--- config.mk ---
export PLATFORM = asap7
export DESIGN_NAME = bus_arbiter4
export DESIGN_NICKNAME = d
export VERILOG_FILES = /design/src/rtl/arb_pkg.sv /design/src/rtl/bus_arbiter4_rr_select.sv /design/src/rtl/bus_arbiter4.sv
export SDC_FILE = /design/constraint.sdc
export NUM_CORES = 1
export LEC_CHECK = 0
export BUFFER_PORTS_ARGS = -buffer_cell BUFx2_ASAP7_75t_R
export CORE_ASPECT_RATIO = 1.25
export CORE_MARGIN = 1
export CORE_UTILIZATION = 25
export CORNER = TC
export DETAILED_ROUTE_END_ITERATION = 12
export PLACE_DENSITY_LB_ADDON = 0.2
export SYNTH_ARGS = -nofsm -noshare
export SYNTH_HDL_FRONTEND = slang
export SYNTH_SLANG_ARGS = --single-unit
--- constraint.sdc ---
# times in ps, capacitances in fF
create_clock -name clk -period 260 [get_ports clk]
set_input_delay 52 -clock clk [delete_from_list [all_inputs] [get_ports clk]]
set_output_delay 52 -clock clk [all_outputs]
set_load 1 [all_outputs]
--- src/rtl/arb_pkg.sv ---
// Shared types, level constants and the rotate-priority pick function
// used by the four-master bus arbiter.
package arb_pkg;

  typedef enum logic [1:0] {IDLE, GRANT, RELEASE} arb_state_t;

  localparam int NREQ = 4;

  // Bus levels for request, grant and acknowledge lines (active-low).
  localparam logic LVL_ASSERT = 1'b0;
  localparam logic LVL_NEGATE = 1'b1;

  // Returns {found, index} of the first set bit scanning ptr, ptr+1, ... mod 4.
  function automatic logic [2:0] rr_pick(input logic [NREQ-1:0] req,
                                         input logic [1:0]      ptr);
    logic [2:0] r;
    logic [1:0] k;
    r = 3'b000;
    // Walk from the farthest offset back so the nearest hit overwrites.
    for (int i = NREQ - 1; i >= 0; i--) begin
      k = ptr + 2'(i);
      if (req[k]) r = {1'b1, k};
    end
    return r;
  endfunction

endpackage

--- src/rtl/bus_arbiter4_rr_select.sv ---
// Combinational rotate-priority encoder: active-high requests in,
// first requester at or after ptr out.
module rr_select
  import arb_pkg::*;
(
  input  logic [3:0] req_i,
  input  logic [1:0] ptr_i,
  output logic       valid_o,
  output logic [1:0] idx_o
);

  assign {valid_o, idx_o} = rr_pick(req_i, ptr_i);

endmodule

--- src/rtl/bus_arbiter4.sv ---
// Round-robin arbiter for four bus masters with one-cycle turnaround.
// Optional grant watchdog enabled by defining ARB_TIMEOUT_EN.
module bus_arbiter4
  import arb_pkg::*;
#(
  parameter int TIMEOUT = 16,
  parameter int CW      = $clog2(TIMEOUT + 1)
) (
  input  logic       clk,
  input  logic       rstn,
  input  logic       req0n,
  input  logic       req1n,
  input  logic       req2n,
  input  logic       req3n,
  input  logic       ackn,
  output logic       gnt0n,
  output logic       gnt1n,
  output logic       gnt2n,
  output logic       gnt3n,
  output logic [1:0] owner,
  output logic       busy,
  output logic       tmo
);

  localparam logic [CW-1:0] TMO_LAST = CW'(TIMEOUT - 1);

  arb_state_t state_q, state_d;
  logic [3:0] gntn_q, gntn_d;
  logic [1:0] owner_q, owner_d;
  logic [1:0] ptr_q, ptr_d;
  logic       busy_q, busy_d;
  logic       tmo_q, tmo_d;

  logic [3:0] req_act;
  logic       ack;
  logic       owner_req;
  logic       sel_valid;
  logic [1:0] sel_idx;
  logic       rel_normal;
  logic       tmo_hit;

  assign req_act   = {req3n == LVL_ASSERT, req2n == LVL_ASSERT,
                      req1n == LVL_ASSERT, req0n == LVL_ASSERT};
  assign ack       = (ackn == LVL_ASSERT);
  assign owner_req = req_act[owner_q];
  // Ack and owner withdrawal both count as an ordinary completion.
  assign rel_normal = ack || !owner_req;

  rr_select u_sel (
    .req_i   (req_act),
    .ptr_i   (ptr_q),
    .valid_o (sel_valid),
    .idx_o   (sel_idx)
  );

`ifdef ARB_TIMEOUT_EN
  logic [CW-1:0] cnt_q, cnt_d;

  assign tmo_hit = (state_q == GRANT) && (cnt_q == TMO_LAST) && !rel_normal;

  always_comb begin
    cnt_d = cnt_q;
    if (state_q == IDLE) cnt_d = '0;
    else if (state_q == GRANT && !ack) cnt_d = cnt_q + 1'b1;
  end

  always_ff @(posedge clk) begin
    if (!rstn) cnt_q <= '0;
    else       cnt_q <= cnt_d;
  end
`else
  logic unused_tmo_cfg;
  assign unused_tmo_cfg = ^TMO_LAST;
  assign tmo_hit        = 1'b0;
`endif

  // State and output registers.
  always_ff @(posedge clk) begin
    if (!rstn) begin
      state_q <= IDLE;
      gntn_q  <= {NREQ{LVL_NEGATE}};
      owner_q <= 2'd0;
      ptr_q   <= 2'd0;
      busy_q  <= 1'b0;
      tmo_q   <= 1'b0;
    end else begin
      state_q <= state_d;
      gntn_q  <= gntn_d;
      owner_q <= owner_d;
      ptr_q   <= ptr_d;
      busy_q  <= busy_d;
      tmo_q   <= tmo_d;
    end
  end

  always_comb begin
    state_d = state_q;
    unique case (state_q)
      IDLE:    if (sel_valid) state_d = GRANT;
      GRANT:   if (rel_normal || tmo_hit) state_d = RELEASE;
      RELEASE: state_d = IDLE;
      default: state_d = IDLE;
    endcase
  end

  always_comb begin
    gntn_d  = gntn_q;
    owner_d = owner_q;
    ptr_d   = ptr_q;
    busy_d  = busy_q;
    tmo_d   = 1'b0;
    unique case (state_q)
      IDLE: begin
        if (sel_valid) begin
          gntn_d          = {NREQ{LVL_NEGATE}};
          gntn_d[sel_idx] = LVL_ASSERT;
          owner_d         = sel_idx;
          busy_d          = 1'b1;
        end
      end
      GRANT: begin
        if (rel_normal || tmo_hit) begin
          gntn_d = {NREQ{LVL_NEGATE}};
          busy_d = 1'b0;
          ptr_d  = owner_q + 2'd1;
          tmo_d  = tmo_hit;
        end
      end
      RELEASE: begin
        gntn_d = {NREQ{LVL_NEGATE}};
        busy_d = 1'b0;
      end
      default: begin
        gntn_d = {NREQ{LVL_NEGATE}};
        busy_d = 1'b0;
      end
    endcase
  end

  assign gnt0n = gntn_q[0];
  assign gnt1n = gntn_q[1];
  assign gnt2n = gntn_q[2];
  assign gnt3n = gntn_q[3];
  assign owner = owner_q;
  assign busy  = busy_q;
  assign tmo   = tmo_q;

endmodule
## Yosys cells after proc, flatten, opt, wreduce, memory -nomap -nowiden

Cells that the tools add are included.

- Flip-flop bits (word level): 11
- Input bits: 7
- Output and inout port bits: 8
- Word-level logic and storage cells: 57

- $add $sub $neg: 4
- Magnitude comparators: 7
- Equal/unequal tests: 3
- Multiplexer cells: 25
- Bitwise gates (word level): 6
- Reductions and logical operators: 7

Operator list:

| kind | number |
|---|---|
| 2-bit by 3-bit < comparator with 1-bit output (second input constant) | 6 |
| 3-bit two-way mux | 4 |
| 1-bit binary-select mux with 2-bit select | 5 |
| 1-bit two-way mux | 8 |
| 4-bit two-way mux | 2 |
| 4-bit case mux with 2 select lines | 1 |
| 2-bit AND reduction | 3 |
| 1-bit inverter | 5 |
| 2-bit by 1-bit adder with 2-bit output (second input constant) | 2 |
| 2-bit adder (second input constant) | 2 |
| 2-bit two-way mux | 2 |
| 2-bit != test (second input constant) | 2 |
| 4-bit inverter | 1 |
| 2-bit case mux with 2 select lines | 1 |
| 1-bit demux with 2-bit select | 1 |
| 2-bit by 1-bit equality test with 1-bit output (second input constant) | 1 |
| 2-bit by 1-bit greater-or-equal comparator with 1-bit output (second input constant) | 1 |
| 2-bit zero test | 1 |
| 1-bit case mux with 2 select lines | 1 |
| 1-bit logical AND | 1 |
| 1-bit zero test | 1 |
| 1-bit logical OR | 1 |

## Depth between registers and ports, before layout

- Word-level depth: 14
- Gate-level depth with buffers: 6
- Mapped depth without buffers: 5

## Cells and area by module

Synthesis repeated with hierarchy kept, for this count alone.

- Cells, all modules: 79
- Area, all modules: 8.967 µm²

Modules (own cells, without submodules):

| module | times used | cells an instance | area each (µm²) | sequential area each (µm²) |
|---|---|---|---|---|
| bus_arbiter4 | 1 | 65 | 7.713 | 2.916 |
| rr_select | 1 | 14 | 1.254 | 0.000 |

## Worst setup path after synthesis

Ideal clock, no wire load.

- Path kind: register to register
- Start point: register ptr_q[1]
- End point: register owner_q[1], in the netlist owner[1]
- Library setup time: 20.1 ps
- Data arrival time: 209.3 ps
- Required time: 239.9 ps
- Setup slack: 30.6 ps
- Cell stages (with the launch flop): 7
- Buffers on the path: 1
- Period minus slack after synthesis: 229.4 ps
- Cell sequence: DFFHQNx1 -> NOR2x1 -> OR3x1 -> AO32x1 -> BUFx2 -> NAND2x1 -> OA211x2

- Longest elaborated chain between the ends: 8
- Elaborated cells between the ends (all ways): 16
- Classes of those cells: add/sub: 3; mux: 12; reduce/logical: 1

RTL lines:

| element | line | text |
|---|---|---|
| start: declaration | bus_arbiter4.sv:30 | `logic [1:0] ptr_q, ptr_d;` |
| start signal: assignment | bus_arbiter4.sv:90 | `ptr_q <= ptr_d;` |
| 2-bit adder | arb_pkg.sv:21 | `k = ptr + 2'(i);` |
| 1-bit binary-select mux with 2-bit select | arb_pkg.sv:22 | `if (req[k]) r = {1'b1, k};` |
| 1-bit two-way mux (implied by the code) | arb_pkg.sv:22 |  |
| 3-bit two-way mux (3 in a row) | arb_pkg.sv:22 |  |
| 3-bit two-way mux (*) | arb_pkg.sv:22 |  |
| 2-bit AND reduction (no line) | -- |  |
| end signal: assignment | bus_arbiter4.sv:89 | `owner_q <= owner_d;` |
| end: declaration | bus_arbiter4.sv:29 | `logic [1:0] owner_q, owner_d;` |

Every way passes the cells marked *; elsewhere a longest branch is shown, timed or not. The select of a mux whose other input is x is not followed.
A chain may end at the register's enable or synchronous reset.

## Worst setup path after layout

Same ends and word-level chain as after synthesis.

==> results.py <==
metrics = {
    "synthesis": {
        "ys_warn_count": 1,
        "ys_types": 20,
        "syn-mean-instance-area_um2": 0.113,
        "synthesis.nets": 85,
        "ys_ff_latch": 10,
        "ys_seq_area_share_pct": 32.9,
        "syn_area_um2": 8.85,
        "synthCells": 78,
    },
    "global_route": {
        "grt_overflow": 0,
        "grt_max_degree": 12,
        "grt_usage_pct": 3.46,
        "grt_pass1_vias": 665,
        "grt_pass1_wl_um": 266,
    },
    "floorplanning": {
        "core_area_um2": 34.3,
        "die_w_um": 7.32,
        "rows": 24,
        "die_h_um": 8.65,
        "start_util_pct": 25.8,
        "io_pins": 15,
        "die_area_um2": 63.3,
    },
    "clock_network": {
        "cts_buffers": 3,
        "hold_buffers": 0,
        "cts_resized": 0,
        "clock-sinks": 10,
        "clk_pin_slew_ps": 19,
        "cts.htree.levels": 1,
        "max-clock-path-buffers": 2,
        "worstSkewPairLatency_ps": 39,
        "cts-root-buf": "BUFx2",
        "post-cts-setup-buffers": 0,
        "cts_tree": "built",
    },
    "pwr": {
        "p_int_uw": 89.4,
        "p_total_uw": 133,
        "vdd_ir_drop_max_v": 0.00248,
        "leakage_uw": 0.00848,
        "switchingPower_uw": 43.5,
        "power.density_nw_per_um2": 12000,
        "seqPwrFrac_pct": 45.9,
        "combPwrFrac_pct": 33.8,
        "switching_share_pct": 32.7,
        "p_clk_share_pct": 20.4,
    },
    "sta": {
        "slew_headroom_pct": 80.9,
        "rsz0062_at_grt": "false",
        "worstMarginPinSlew_ps": 61.1,
        "tns_ps": 0,
        "drv_slew": 0,
        "finalHoldViolCount": 0,
        "fin_crit_sh_pct": 89.2,
        "finClkSkew_ps": 2.31,
        "fin_crit_ps": 232,
        "setup_violations": 0,
        "fmax_ghz": 4.31,
    },
    "placement": {
        "gp_congestion": 0.483,
        "hpwl_um": 132,
        "portBuffers": 13,
    },
    "detailed_routing": {
        "drc_errors": 0,
        "drt_iter0_markers": 16,
        "first_pass_iters": 2,
        "totalWireLength_um": 160,
        "viasPerCell": 4.72,
        "postRouteAntennaNets": 0,
        "wl_per_cell_um": 1.16,
        "via_count": 652,
    },
    "finish": {
        "fill_cells": 181,
        "multi_input_area_um2": 4.86,
        "area_growth_pct": 24.9,
        "seq_area_um2": 2.92,
        "drive_gt1_share_pct": 37.8,
        "antenna_cells": 0,
        "nets": 99,
        "layout_common_cells": "BUFx2, INVx1, DFFHQNx1",
        "layout_commonest_cell": "BUFx2",
    },
    "min_path": {
        "worstHoldPathType": "primary input to flop",
        "min-delay-start": "rstn",
        "whs_path_depth": 2,
        "worstHoldEndpoint": "state_q[1]",
    },
    "worst_setup_path": {
        "arrival_ps": 262,
        "rr_endpoint": "owner[1]",
        "r2r_slack_ps": 28,
        "critPathLaunchType": "flop",
        "r2r_start": "ptr_q[1]",
        "rr_worst_depth": 5,
        "cp_data_required_time_ps": 290,
        "crit_path_max_fanout": 6,
        "cp-end-kind": "flop",
        "path_class": "flop to flop",
        "setup.worst_path.start": "ptr_q[1]",
    },
    "status": {
        "status": "complete, no violations",
    },
    "run": {
        "drv_cap": 0,
    },
}
==> registers in the layout, summed over array words and instances, names as in the netlist <==
signal,cells
gntn_q,4
busy,1
ptr_q,2
owner,2
state_q,1
==> area by class of cell <==
cell class	instances	area share, %
clock buffers	3	1.98
inverters	15	6.07
multi-input cells	48	43.9
flip-flops and latches	10	26.4
well taps	48	12.7
tie cells	1	0.396
repair buffers	13	8.58
==> how the worst max path moves through the flow <==
| stage | to | slack, ps | depth (start not counted) |
|---|---|---|---|
| global route | owner[1] | 21 | 5 |
| floorplan | owner[1] | 31 | 6 |
| global placement | owner[1] | 24 | 6 |
| finish | owner[1] | 28 | 5 |
| detailed placement | owner[1] | 23 | 6 |
| CTS | owner[1] | 28 | 5 |
==> per-stage QoR <==
| stage | setup WS, ps | hold WS [ps] | cells | utilization [%] | area (um2) |
|---|---|---|---|---|---|
| 2_1_floorplan | 30.6 | 64.6 | 78 | - | 8.85 |
| 3_3_place_gp | 24.4 | 70.1 | 135 | 31.6 | 10.8 |
| 3_5_place_dp | 22.6 | 69.7 | 135 | 31.6 | 10.8 |
| 4_1_cts | 27.5 | 41.7 | 138 | 32.2 | 11.1 |
| 5_1_grt | 21.2 | 42.2 | 138 | 32.2 | 11.1 |
| 6_report | 28.1 | 42.7 | 138 | 32.2 | 11.1 |
==> metal layers <==
metal  GRT usage, %  wire [um]
M6                0          0
M7                0          0
M2             6.96         60
M4             2.12         16
M3             5.91         72
M5             2.20         11
==> worst max-delay path, stage by stage (launching register included) <==
cell	delay [ps]
DFFHQNx1	73
NOR2x1	24
OR3x1	31
AO32x1	45
NAND2x1	20
OA211x2	28
==> power groups by stage <==
stage | registers (uW) | clock network (uW) | logic (uW)
after global placement | 62.6 | 0 | 45.2
final | 61.0 | 27.1 | 44.9
after detailed placement | 62.7 | 0 | 45.1
after CTS | 60.9 | 27.6 | 45.3
after floorplan | 60.7 | 0 | 39.7
after global routing | 61.4 | 29.4 | 47.3
==> synth_stat cells <==
library cell / count / area (um2)
INVx1: 14 / 0.612
DFFHQNx1: 10 / 2.92
OA211x2: 8 / 0.933
AND3x1: 7 / 0.612
NAND2x1: 7 / 0.612
AND2x2: 5 / 0.437
NOR2x1: 4 / 0.350
AO21x1: 3 / 0.262
AOI22x1: 3 / 0.437
BUFx2: 3 / 0.219
OA21x2: 3 / 0.306
OAI21x1: 2 / 0.233
OR3x1: 2 / 0.175
AND4x1: 1 / 0.102
AO32x1: 1 / 0.117
AOI21x1: 1 / 0.117
BUFx6f: 1 / 0.146
INVx2: 1 / 0.0583
TIELOx1: 1 / 0.0437
XOR2x2: 1 / 0.160
==> kinds of logic after synthesis <==
group	after synthesis	share of synthesized area, %
and+or+nand+nor	26	25.9
DFF	10	32.9
buffers and inverters	19	11.7
xor gates and xnor gates	1	1.81
other	1	0.494
AOI/OAI and AO/OA	21	27.2
No activity file was read; power rests on OpenSTA's default activity.
